[src/rtl/gzip_stored_block_decoder.sv]
// gzip_stored_block_decoder
// Parses DEFLATE stored (BTYPE=00) blocks out of a 32-bit word stream and
// writes each block's payload bytes into a byte-wide FIFO.
//
// Ports:
//   clk, rst          clock, synchronous active-high reset
//   empty_in          source word FIFO empty
//   rd_en_in          source FIFO read strobe (din_32 valid one cycle later)
//   din_32            stream word, first stream byte on [7:0], LSB-first bits
//   full_out          destination byte FIFO full
//   wr_en_out         destination write strobe (registered)
//   dout_byte         payload byte (registered)
//   block_done        1-cycle pulse after the last byte of a block
//   stream_done       1-cycle pulse after the BFINAL block completes
//   last_block        BFINAL of the current block
//   error             sticky error flag
//   error_code        1: BTYPE!=00, 2: NLEN!=~LEN, 3: LEN>MAX_LEN
module gzip_stored_block_decoder #(
    parameter int unsigned MAX_LEN = 65535
) (
    input  logic        clk,
    input  logic        rst,
    input  logic        empty_in,
    output logic        rd_en_in,
    input  logic [31:0] din_32,
    input  logic        full_out,
    output logic        wr_en_out,
    output logic [7:0]  dout_byte,
    output logic        block_done,
    output logic        stream_done,
    output logic        last_block,
    output logic        error,
    output logic [1:0]  error_code
);

    typedef enum logic [2:0] {
        S_HDR, S_ALIGN, S_LEN, S_NLEN, S_COPY, S_BEND, S_ERR
    } state_t;

    state_t      state_q, state_d;
    logic [63:0] buf_q, buf_d;
    logic [6:0]  cnt_q, cnt_d;
    logic        pend_q;
    logic [15:0] len_q, len_d;
    logic [15:0] rem_q, rem_d;
    logic        wr_en_q, wr_en_d;
    logic [7:0]  dout_q, dout_d;
    logic        bdone_q, bdone_d;
    logic        sdone_q, sdone_d;
    logic        last_q, last_d;
    logic        err_q, err_d;
    logic [1:0]  code_q, code_d;

    logic [6:0]  consume;
    logic [6:0]  cnt_post;
    logic [15:0] nlen;

    // At most one word in flight, so the append never overflows 64 bits.
    assign rd_en_in = !rst && (cnt_q <= 7'd32) && !empty_in && !pend_q
                      && (state_q != S_ERR);

    assign nlen = buf_q[15:0];

    always_comb begin
        state_d = state_q;
        consume = 7'd0;
        len_d   = len_q;
        rem_d   = rem_q;
        wr_en_d = 1'b0;
        dout_d  = dout_q;
        bdone_d = 1'b0;
        sdone_d = 1'b0;
        last_d  = last_q;
        err_d   = err_q;
        code_d  = code_q;

        case (state_q)
            S_HDR: begin
                if (cnt_q >= 7'd3) begin
                    last_d  = buf_q[0];
                    consume = 7'd3;
                    if (buf_q[2:1] != 2'b00) begin
                        err_d   = 1'b1;
                        code_d  = 2'd1;
                        state_d = S_ERR;
                    end else begin
                        state_d = S_ALIGN;
                    end
                end
            end
            S_ALIGN: begin
                // Whole words are appended, so a byte boundary of the stream
                // sits where the remaining count is a multiple of 8.
                consume = {4'd0, cnt_q[2:0]};
                state_d = S_LEN;
            end
            S_LEN: begin
                if (cnt_q >= 7'd16) begin
                    len_d   = buf_q[15:0];
                    consume = 7'd16;
                    state_d = S_NLEN;
                end
            end
            S_NLEN: begin
                if (cnt_q >= 7'd16) begin
                    consume = 7'd16;
                    if (nlen != ~len_q) begin
                        err_d   = 1'b1;
                        code_d  = 2'd2;
                        state_d = S_ERR;
                    end else if (32'(len_q) > MAX_LEN) begin
                        err_d   = 1'b1;
                        code_d  = 2'd3;
                        state_d = S_ERR;
                    end else if (len_q == 16'd0) begin
                        state_d = S_BEND;
                    end else begin
                        rem_d   = len_q;
                        state_d = S_COPY;
                    end
                end
            end
            S_COPY: begin
                if ((cnt_q >= 7'd8) && !full_out) begin
                    wr_en_d = 1'b1;
                    dout_d  = buf_q[7:0];
                    consume = 7'd8;
                    rem_d   = rem_q - 16'd1;
                    if (rem_q == 16'd1) state_d = S_BEND;
                end
            end
            S_BEND: begin
                bdone_d = 1'b1;
                if (last_q) begin
                    sdone_d = 1'b1;
                    // Drop what is left of the partially used word; the next
                    // stream starts on a fresh word.
                    consume = {2'd0, cnt_q[4:0]};
                end
                state_d = S_HDR;
            end
            default: begin
                state_d = S_ERR;
            end
        endcase
    end

    // Consume first, then append an arriving word at the post-consume count.
    always_comb begin
        cnt_post = cnt_q - consume;
        buf_d    = buf_q >> consume;
        cnt_d    = cnt_post;
        if (pend_q && (state_q != S_ERR)) begin
            buf_d = buf_d | ({32'd0, din_32} << cnt_post);
            cnt_d = cnt_post + 7'd32;
        end
    end

    always_ff @(posedge clk) begin
        if (rst) begin
            state_q <= S_HDR;
            buf_q   <= '0;
            cnt_q   <= '0;
            pend_q  <= 1'b0;
            len_q   <= '0;
            rem_q   <= '0;
            wr_en_q <= 1'b0;
            dout_q  <= '0;
            bdone_q <= 1'b0;
            sdone_q <= 1'b0;
            last_q  <= 1'b0;
            err_q   <= 1'b0;
            code_q  <= '0;
        end else begin
            state_q <= state_d;
            buf_q   <= buf_d;
            cnt_q   <= cnt_d;
            pend_q  <= rd_en_in;
            len_q   <= len_d;
            rem_q   <= rem_d;
            wr_en_q <= wr_en_d;
            dout_q  <= dout_d;
            bdone_q <= bdone_d;
            sdone_q <= sdone_d;
            last_q  <= last_d;
            err_q   <= err_d;
            code_q  <= code_d;
        end
    end

    assign wr_en_out   = wr_en_q;
    assign dout_byte   = dout_q;
    assign block_done  = bdone_q;
    assign stream_done = sdone_q;
    assign last_block  = last_q;
    assign error       = err_q;
    assign error_code  = code_q;

endmodule

[config.mk]
export PLATFORM = ihp-sg13g2
export DESIGN_NAME = gzip_stored_block_decoder
export DESIGN_NICKNAME = d
export VERILOG_FILES = /design/src/rtl/gzip_stored_block_decoder.sv
export SDC_FILE = /design/constraint.sdc
export NUM_CORES = 1
export LEC_CHECK = 0
export ABC_CLOCK_PERIOD_IN_PS = 3000
export BUFFER_PORTS_ARGS = -buffer_cell sg13g2_buf_4
export CORE_MARGIN = 30
export CORE_UTILIZATION = 52
export CTS_CLUSTER_SIZE = 8
export DETAILED_ROUTE_END_ITERATION = 12
export GPL_ROUTABILITY_DRIVEN = 0
export PLACE_DENSITY = 0.75
export SYNTH_ARGS = -nofsm -noshare
export SYNTH_HDL_FRONTEND = slang
export SYNTH_SLANG_ARGS = --single-unit
[constraint.sdc]
create_clock -name clk -period 3 [get_ports clk]
set_input_delay 0.6 -clock clk [delete_from_list [all_inputs] [get_ports clk]]
set_output_delay 0.6 -clock clk [all_outputs]
set_load 0.005 [all_outputs]
======== Yosys cells after proc, flatten, opt, wreduce, memory -nomap -nowiden ========
Index checks and enable logic that the tools add are counted.
word-level totals
  output and inout port bits .............. 16
  word-level logic and storage cells ...... 101
  input port bits ......................... 36
  bits in registers ....................... 122
operators by class
  reduce and logical (&&, ||, !) cells .... 24
  shifts and indexed selects .............. 2
  add/sub/neg operators ................... 3
  muxes and demuxes ....................... 34
  $lt $le $gt $ge ......................... 4
  eq/ne operators ......................... 17
  bitwise operators ....................... 4
operators by type and width
  cell                                                                                  number
  16-bit 2-to-1 mux                                                                     4
  64-bit 2-to-1 mux                                                                     1
  64-bit bitwise OR                                                                     1
  32-bit by 7-bit left shift with 64-bit output                                         1
  64-bit by 7-bit right shift with 64-bit output                                        1
  16-bit case mux with 2 select lines                                                   1
  5-bit case mux with 5 select lines                                                    1
  3-bit 2-to-1 mux                                                                      6
  2-bit != test (second input constant)                                                 9
  3-bit case mux with 6 select lines                                                    1
  16-bit by 1-bit == test with 1-bit output (second input constant)                     1
  16-bit logical NOT                                                                    1
  16-bit != test                                                                        1
  16-bit inverter                                                                       1
  16-bit by 1-bit subtractor with 16-bit output (second input constant)                 1
  5-bit AND reduction                                                                   3
  2-bit 2-to-1 mux                                                                      6
  5-bit 2-to-1 mux                                                                      2
  1-bit 2-to-1 mux                                                                      8
  7-bit by 6-bit adder with 7-bit output (second input constant)                        1
  7-bit by 2-bit greater-or-equal comparator with 1-bit output (second input constant)  1
  7-bit by 4-bit greater-or-equal comparator with 1-bit output (second input constant)  1
  7-bit by 5-bit greater-or-equal comparator with 1-bit output (second input constant)  1
  7-bit by 6-bit <= comparator with 1-bit output (second input constant)                1
  other kinds (16)                                                                      33

======== Logic depth before layout (Yosys ltp) ========
Gate-level depths: netlist of the first run.
  depth after elaboration ................. 8
  depth in mapped cells ................... 17
  mapped depth without buffers ............ 9

======== Worst setup path after synthesis of the first run ========
Ideal clock, no wire load.
  kind .................................... register to register
  from .................................... reg cnt_q[6]
  to ...................................... reg buf_q[4]
  period minus slack after synthesis ...... 1.965 ns
  arrival ................................. 1.840 ns
  setup slack ............................. 1.035 ns
  setup time .............................. 0.126 ns
  stages on the path, launching flop included .. 16
  required time ........................... 2.874 ns
  cell sequence ........................... dfrbpq_1 buf_8 or3_1 buf_4 or4_1 buf_2 buf_4 a21oi_1 buf_4 buf_4 buf_4 mux2_1 mux2_1 mux2_1 nor3_1 nor3_1
between the ends
  cells in the longest elaborated chain, start to end .. 8
  elaborated cells on any way between the ends .. 13
  those cells by class .................... 1 x add/sub; 3 x order compare; 2 x shift; 5 x mux; 1 x bitwise; 1 x reduce/logical
RTL lines
  what                                                          line  RTL
  start: declaration                                            42    logic [6:0] cnt_q, cnt_d;
  start signal: assignment                                      177   cnt_q <= cnt_d;
  7-bit by 4-bit greater-or-equal comparator with 1-bit output  124   if ((cnt_q >= 7'd8) && !full_out) begin
  1-bit logical AND                                             124
  4-bit 2-to-1 mux                                              124
  5-bit case mux with 5 select lines                            77    case (state_q)
  7-bit subtractor                                              150   cnt_post = cnt_q - consume;
  32-bit by 7-bit left shift with 64-bit output                 154   buf_d = buf_d | ({32'd0, din_32} << cnt_post);
  64-bit bitwise OR                                             154
  64-bit 2-to-1 mux (*)                                         153   if (pend_q && (state_q != S_ERR)) begin
  end signal: assignment                                        176   buf_q <= buf_d;
  end: declaration                                              41    logic [63:0] buf_q, buf_d;
Every way passes the cells marked *; elsewhere a longest branch is shown, timed or not.
A chain may end at the register's enable or synchronous reset.

======== Worst setup path after layout of the first run ========
  from .................................... reg cnt_q[5]
  to ...................................... reg buf_q[30]
Same word-level chain as after synthesis.

==> reports/results.ini, run 1 <==
[yosys]
synthCells = 1606
yosys.area.top_type_share = 0.258
yosysWarningCount = 1
synth_cell_types = 34
syn_area_sq_um = 23100
avgSynthCellArea_sq_um = 14.4
ys.flop_type = dfrbpq_1
yosysSeqAreaShare = 0.258
synthTopCellsByCount = mux2_1, nand2_1, buf_1
synth.most_common_cell = mux2_1
synth_top_area_cell = dfrbpq_1
synth-seq-cells = 122
synth.area.top_cells = dfrbpq_1, mux2_1, mux4_1

[cts]
clockBufferDepth = 3
clockRootBuffer = buf_8
cts_tree = done
cts_buffers = 49
cts_hold_buf = 0
cts.repair.resized = 0
htreeDepth = 5
postCtsSetupBuffers = 0
path_clk_slew_ns = 0.03
clkSinkCount = 122
clock_latency_ns = 0.38

[critical_path]
start_kind = flip-flop
critPathMaxStageDelay_ns = 0.29
cpMostUsedCell = buf_1
crit_path_end_kind = flip-flop
critical_path.max_fanout = 8
critPathBufInv = 5
crit_path_top_delay_cell = or4_1
critical_path.top_delay_family = simple AND/OR/NAND/NOR gates
required_ns = 3.22
critPathArrivalTime_ns = 2.91
path_cells = or3_1, or4_1, buf_1, and2_1, buf_1, nand2b_1, buf_8, buf_8, buf_1, mux4_1, nor2_1, a21oi_1, nand3_1, o21ai_1
critPathKind = flip-flop to flip-flop

[grt]
grt_pass1_wl_um = 91100
grt_pass1_vias = 12600
grt-ovfl-total = 0
antenna_found_initial = 0
grt_max_degree = 17
grt_usage = 0.107

[layout]
syn2layout_area_growth_pct = 10.2
antenna_cells = 0
num-fill-cells = 2410
seq_area_sq_um = 5980
multiInputGateArea_sq_um = 14700
drive_gt1_frac = 0.0723
final_nets = 1817

[timing]
finalHoldViolCount = 0
period_share = 0.896
fin_ws_ns = 0.312
rsz0062_at_grt = false
drv_fanout = 1
fmax_ghz = 0.372
fin_skew_ns = 0.0139
slew_headroom = 0.780
drv_slew = 0
final-setup-viol-count = 0
tightest_slew_ns = 0.552
whs_ns = 0.297
fin_crit_ns = 2.69
setup-tns-final_ns = 0

[status]
status = finished, violations left
violations = fanout limit

[floorplan]
tapCellCount = 0
io_pins = 52
die_area_sq_um = 73400
core_sq_um = 43700
die_x_um = 271
die_y_um = 271
rows = 55
start_util = 0.529

[drt]
vias_per_cell = 7.43
drt-total-wl_um = 61100
postRouteAntennaNets = 0
vias = 13300
drc = 0
drt_iter0_drc = 1351
firstDrtPassIters = 5
avgRoutedWirePerCell_um = 34.2

[place]
port_buffers = 51
place_hpwl_um = 49000
place_ws_ns = 0.290

[run]
drv_cap = 0

[worst_hold_path]
holdCritPathClass = flip-flop to flip-flop

worst min-delay path, cell delays in order (launching register included):
cell	delay, ns
dfrbpq_1	0.17
nand2_1	0.04
a21oi_1	0.05
metrics by stage:
step / cells / util / instance area [sq um]
after floorplan: 1727 / - / 24000
after global placement: 1730 / 0.548 / 24000
after detailed placement: 1730 / 0.548 / 24000
after CTS: 1785 / 0.583 / 25500
after global routing: 1785 / 0.583 / 25500
final: 1785 / 0.583 / 25500
logic make-up (layout without fill, tap and decap cells):
family          Yosys count  after routing  synth area share
other cells               1            122          0.000314
xor+xnor                 22             22            0.0138
flops                   122            122             0.258
buf+inv                 269            327             0.104
compound gates          420            420             0.187
mux                     243            243             0.242
simple gates            529            529             0.194
sequential cells by signal, indices dropped and copies added, names as in the netlist:
| name | count |
|---|---|
| buf_q | 64 |
| len_q | 16 |
| rem_q | 16 |
| dout_byte | 8 |
| cnt_q | 7 |
| state_q | 3 |
| error_code | 2 |
| block_done | 1 |
| error | 1 |
| last_block | 1 |
| pend_q | 1 |
| stream_done | 1 |
| wr_en_out | 1 |
per-layer routing:
metal | GRT usage | share of wire | wire [um]
Metal2 | 0.260 | 0.46 | 28000
Metal3 | 0.163 | 0.42 | 25800
Metal4 | 0.0154 | 0.11 | 6830
Metal5 | 0.0000941 | 0.0090 | 547
path summary, 6_finish.rpt:
kind | start | end | slack [ns] | cells after the start
worst min-delay path | dout_byte[5] | dout_byte[5] | 0.30 | 2
worst max-delay path | cnt_q[5] | buf_q[30] | 0.31 | 14
worst max register to register | cnt_q[5] | buf_q[30] | 0.31 | 14
worst min register to register | dout_byte[5] | dout_byte[5] | 0.30 | 2
cell usage in the layout, fill, tap and decap left out, types with 56 or more instances in the layout:
cell type,n
nand2_1,152
buf_1,172
o21ai_1,120
a21oi_1,133
nor2_1,125
tiehi,122
mux4_1,59
dfrbpq_1,122
and2_1,56
a22oi_1,93
mux2_1,180
area by class of cell:
type                    count  area share
tie cells                 122      0.0347
clock buffers              49      0.0590
inverters                  28     0.00598
multi-input cells        1214       0.578
repair buffers            244      0.0866
clock inverters             6     0.00128
flip-flops and latches    122       0.234
Power of run 1 is not shown: default switching activity piles up to over one toggle a cycle in this logic, so the estimate is an artifact.
==> run 2: changes to the inputs <==
- PLACE_DENSITY: 0.75 -> 0.79
- RECOVER_POWER: default -> 100
==> run 2 against run 1 <==
The run still ends with fanout limit unresolved. Sequential share of layout area is essentially flat. Hold slack lost 0.0059 ns. Die area is the same. Register-to-register slack lost 0.10 ns. Highest routed layer unchanged.
==> reports/results.ini, run 2 (synthesis results as in run 1) <==
[place]
place_hpwl_um = 48500  ; was 49000 um
port_buffers = 51  ; unchanged
placed_cells = 1731  ; was 1730
place_ws_ns = 0.421  ; was 0.290 ns

[layout]
layout_common_cells = buf_1, mux2_1, nand2_1  ; was mux2_1, buf_1, nand2_1
drive_gt1_frac = 0.0577  ; was 0.0723
final_nets = 1818  ; was 1817
syn2layout_area_growth_pct = 10.2  ; about the same
largest_register_ffs = 64  ; unchanged
antenna_cells = 0  ; unchanged
fin_cells = 1786  ; was 1785
top_register = buf_q  ; unchanged
reg.largest.list = buf_q: 64 flops, len_q: 16 flops, rem_q: 16 flops  ; unchanged
layout_commonest_cell = buf_1  ; was mux2_1

[drt]
firstDrtPassIters = 5  ; unchanged
vias_per_cell = 7.53  ; was 7.43
drt_iter0_drc = 1412  ; was 1351
vias = 13500  ; was 13300
drc = 0  ; unchanged
drt-total-wl_um = 60900  ; was 61100 um
avgRoutedWirePerCell_um = 34.1  ; was 34.2 um
postRouteAntennaNets = 0  ; unchanged

[floorplan]
core_sq_um = 43700  ; unchanged
start_util = 0.529  ; unchanged
io_pins = 52  ; unchanged
rows = 55  ; unchanged
die_area_sq_um = 73400  ; unchanged
die_y_um = 271  ; unchanged
tapCellCount = 0  ; unchanged
die_x_um = 271  ; unchanged

[critical_path]
crit_path_top_delay_cell = a21oi_1  ; was or4_1
crit_path_end_kind = flip-flop  ; unchanged
critPathArrivalTime_ns = 3.04  ; was 2.91 ns
critical_path.max_fanout = 8  ; unchanged
start_kind = flip-flop  ; unchanged
critical_path.top_delay_family = compound AO/OA/AOI/OAI gates  ; was simple AND/OR/NAND/NOR gates
required_ns = 3.25  ; was 3.22 ns
path_cells = or3_1, or4_1, a21oi_1, buf_1, buf_2, mux4_1, mux2_1, mux2_1, a22oi_1, a21oi_1  ; was or3_1, or4_1, buf_1, and2_1, buf_1, nand2b_1, buf_8, buf_8, buf_1, mux4_1, nor2_1, a21oi_1, nand3_1, o21ai_1
critPathMaxStageDelay_ns = 0.46  ; was 0.29 ns
critPathBufInv = 2  ; was 5
critPathKind = flip-flop to flip-flop  ; unchanged

[timing]
period_share = 0.930  ; was 0.896
drv_fanout = 1  ; unchanged
tightest_slew_ns = 0.589  ; was 0.552 ns
fin_skew_ns = 0.0168  ; was 0.0139 ns
drv_slew = 0  ; unchanged
rsz0062_at_grt = false  ; unchanged
slew_headroom = 0.765  ; was 0.780
fin_crit_ns = 2.79  ; was 2.69 ns
fin_ws_ns = 0.209  ; was 0.312 ns
setup-tns-final_ns = 0  ; unchanged
finalHoldViolCount = 0  ; unchanged
final-setup-viol-count = 0  ; unchanged
fmax_ghz = 0.358  ; was 0.372 GHz

[grt]
grt_pass1_vias = 12600  ; about the same
grt_max_degree = 17  ; unchanged
grt_pass1_wl_um = 91100  ; about the same
grt-ovfl-total = 0  ; unchanged
grt_usage = 0.107  ; about the same
antenna_found_initial = 0  ; unchanged

[run]
drv_cap = 0  ; unchanged

[cts]
cts_buffers = 49  ; unchanged
clockRootBuffer = buf_8  ; unchanged
cts.repair.resized = 0  ; unchanged
clock_latency_ns = 0.38  ; about the same
htreeDepth = 5  ; unchanged
clockBufferDepth = 3  ; unchanged
postCtsSetupBuffers = 0  ; unchanged
cts_tree = done  ; unchanged
clkSinkCount = 122  ; unchanged
cts_hold_buf = 0  ; unchanged
path_clk_slew_ns = 0.03  ; about the same

[status]
status = finished, violations left  ; unchanged
violations = fanout limit  ; unchanged

[worst_hold_path]
holdCritPathClass = flip-flop to flip-flop  ; unchanged

-- run 2: cell count changes in the layout (fill, tap and decap cells not counted), sizes merged --
cell         previous run  this run
buf                   293       278
dlygate4sd2             0        16
-- run 2: per-stage QoR --
| step | hold slack (ns) | area (sq um) | utilization |
|---|---|---|---|
| after CTS | 0.300 | 25500 | 0.584 |
| after floorplan | 0.282 | 24000 | - |
| after detailed placement | 0.293 | 24000 | 0.549 |
| after global routing | 0.309 | 25500 | 0.583 |
| final | 0.291 | 25500 | 0.583 |
| after global placement | 0.290 | 24000 | 0.549 |
-- run 2: worst paths after layout --
path	start	to	slack, ns	cells past startpoint
setup reg to reg	cnt_q[5]	buf_q[6]	0.21	10
hold / removal	dout_byte[5]	dout_byte[5]	0.29	2
hold reg to reg	dout_byte[5]	dout_byte[5]	0.29	2
setup / recovery	cnt_q[5]	buf_q[6]	0.21	10
-- run 2: worst min-delay path: stages (launching register included) --
cell and delay (ns):
dfrbpq_1 0.17, nand2_1 0.03, a21oi_1 0.05
-- run 2: cell type report --
| type | count | area, sq um |
|---|---|---|
| Fill cell | 2324 | 18200 |
| Multi-Input combinational cell | 1214 | 14700 |
| Sequential cell | 122 | 5980 |
| Timing Repair Buffer | 245 | 2200 |
| Clock buffer | 49 | 1500 |
| Tie cell | 122 | 885 |
| Inverter | 28 | 152 |
| Clock inverter | 6 | 32.7 |
-- run 2: metal layers --
metal	wire length, um	global-route usage
Metal5	833	0.00386
Metal4	7540	0.0165
Metal3	25700	0.159
Metal2	26800	0.259
Power of run 2 is left out for the same reason.
==> run 3: changes to the inputs <==
- CORE_ASPECT_RATIO: default -> 0.7
==> run 3 against run 2 <==
The run still ends with fanout limit unresolved. First-iteration DRC count up 4.4%. Design area about the same. Maximum frequency down 1.5%. Via count up 0.51%. Critical path depth up 1. Die area up 0.55%. Highest routed layer unchanged.
==> reports/results.ini, run 3 (synthesis results as in run 1) <==
[status]
status = finished, violations left  ; unchanged
violations = fanout limit  ; unchanged

[timing]
fin_crit_ns = 2.83  ; was 2.79 ns
finalHoldViolCount = 0  ; unchanged
fin_skew_ns = 0.00997  ; was 0.0168 ns
final-setup-viol-count = 0  ; unchanged
whs_ns = 0.299  ; was 0.291 ns
period_share = 0.944  ; was 0.930
tightest_slew_ns = 0.569  ; was 0.589 ns
rsz0062_at_grt = false  ; unchanged
setup-tns-final_ns = 0  ; unchanged
drv_slew = 0  ; unchanged
fmax_ghz = 0.353  ; was 0.358 GHz
drv_fanout = 1  ; unchanged
slew_headroom = 0.773  ; was 0.765

[critical_path]
critPathKind = flip-flop to flip-flop  ; unchanged
cpMostUsedCell = mux2_1
crit_path_top_delay_cell = a21oi_1  ; unchanged
critical_path.max_fanout = 8  ; unchanged
critPathArrivalTime_ns = 3.04  ; about the same
crit_path_end_kind = flip-flop  ; unchanged
start_kind = flip-flop  ; unchanged
path_cells = or3_1, or4_1, a21oi_1, buf_1, buf_1, mux2_1, mux2_1, mux2_1, mux2_1, a22oi_1, o21ai_1  ; was or3_1, or4_1, a21oi_1, buf_1, buf_2, mux4_1, mux2_1, mux2_1, a22oi_1, a21oi_1
critPathMaxStageDelay_ns = 0.36  ; was 0.46 ns
required_ns = 3.21  ; was 3.25 ns
ff2ff_setup_slack_ns = 0.17  ; was 0.21 ns

[cts]
clkSinkCount = 122  ; unchanged
cts_buffers = 49  ; unchanged
clockBufferDepth = 3  ; unchanged
clock_latency_ns = 0.38  ; about the same
clockRootBuffer = buf_8  ; unchanged
path_clk_slew_ns = 0.02  ; was 0.03 ns
cts.repair.resized = 0  ; unchanged
htreeDepth = 5  ; unchanged
postCtsSetupBuffers = 0  ; unchanged
cts_hold_buf = 0  ; unchanged
cts_tree = done  ; unchanged

[floorplan]
die_x_um = 312  ; was 271 um
core_sq_um = 43700  ; about the same
start_util = 0.529  ; about the same
rows = 46  ; was 55
die_area_sq_um = 73800  ; was 73400 sq um
io_pins = 52  ; unchanged
die_y_um = 236  ; was 271 um
tapCellCount = 0  ; unchanged

[layout]
fin_cells = 1783  ; was 1786
antenna_cells = 0  ; unchanged
reg.largest.list = buf_q: 64 flops, len_q: 16 flops, rem_q: 16 flops  ; unchanged
layout_common_cells = mux2_1, buf_1, nand2_1  ; was buf_1, mux2_1, nand2_1
final_nets = 1815  ; was 1818
syn2layout_area_growth_pct = 10.2  ; about the same
top_register = buf_q  ; unchanged
seq_area_sq_um = 5980  ; unchanged
largest_register_ffs = 64  ; unchanged
drive_gt1_frac = 0.0634  ; was 0.0577
multiInputGateArea_sq_um = 14700  ; unchanged
utilization = 0.583  ; about the same
num-fill-cells = 2357  ; was 2324
layout_commonest_cell = mux2_1  ; was buf_1

[grt]
grt_pass1_vias = 13000  ; was 12600
antenna_found_initial = 0  ; unchanged
grt_pass1_wl_um = 94700  ; was 91100 um
grt_usage = 0.111  ; was 0.107
grt_max_degree = 17  ; unchanged
grt-ovfl-total = 0  ; unchanged

[drt]
postRouteAntennaNets = 0  ; unchanged
vias = 13500  ; about the same
vias_per_cell = 7.58  ; was 7.53
drc = 0  ; unchanged
drt-total-wl_um = 64200  ; was 60900 um
drt_iter0_drc = 1474  ; was 1412
firstDrtPassIters = 5  ; unchanged
avgRoutedWirePerCell_um = 36.0  ; was 34.1 um

[run]
drv_cap = 0  ; unchanged

[place]
place_hpwl_um = 51700  ; was 48500 um
placed_cells = 1728  ; was 1731
port_buffers = 51  ; unchanged

[worst_hold_path]
holdCritPathClass = flip-flop to flip-flop  ; unchanged

-- run 3: cell types whose count changed in the layout (fill, tap and decap cells not counted), sizes merged --
cell,previous run,this run
buf,278,275
-- run 3: worst paths after layout --
| check | startpoint | end | depth (start not counted) |
|---|---|---|---|
| max reg2reg | cnt_q[5] | buf_q[23] | 11 |
| min | dout_byte[1] | dout_byte[1] | 2 |
| min reg2reg | dout_byte[1] | dout_byte[1] | 2 |
| max | cnt_q[5] | buf_q[23] | 11 |
-- run 3: critical path, delay by kind of cell (launching register included) --
family / cells / cell delay, ns
buffers and inverters: 2 / 0.45
DFF: 1 / 0.23
and+or+nand+nor: 2 / 0.58
muxes: 4 / 0.69
AOI/OAI and AO/OA: 3 / 0.71
-- run 3: per-layer routing --
layer   routed length, um  GRT usage  vias up
Metal4               4990    0.00464      101
Metal3              32000      0.200      872
Metal2              25700      0.236     6397
Metal1                  -          -     6153
Metal5               1560    0.00631        -
-- run 3: metrics by stage --
| stage | worst slack, ns | cell area (sq um) |
|---|---|---|
| 6_report | 0.167 | 25500 |
| 5_1_grt | 0.0722 | 25500 |
| 4_1_cts | 0.247 | 25500 |
| 3_5_place_dp | 0.283 | 24000 |
| 3_3_place_gp | 0.273 | 24000 |
| 2_1_floorplan | 1.03 | 24000 |
-- run 3: cell type report --
| class | count | area share |
|---|---|---|
| clock buffer | 49 | 0.0590 |
| clock inverter | 6 | 0.00128 |
| inverter | 28 | 0.00598 |
| multi-input combinational | 1214 | 0.578 |
| sequential | 122 | 0.234 |
| tie | 122 | 0.0347 |
| timing repair buffer | 242 | 0.0865 |
Power of run 3 is left out for the same reason.
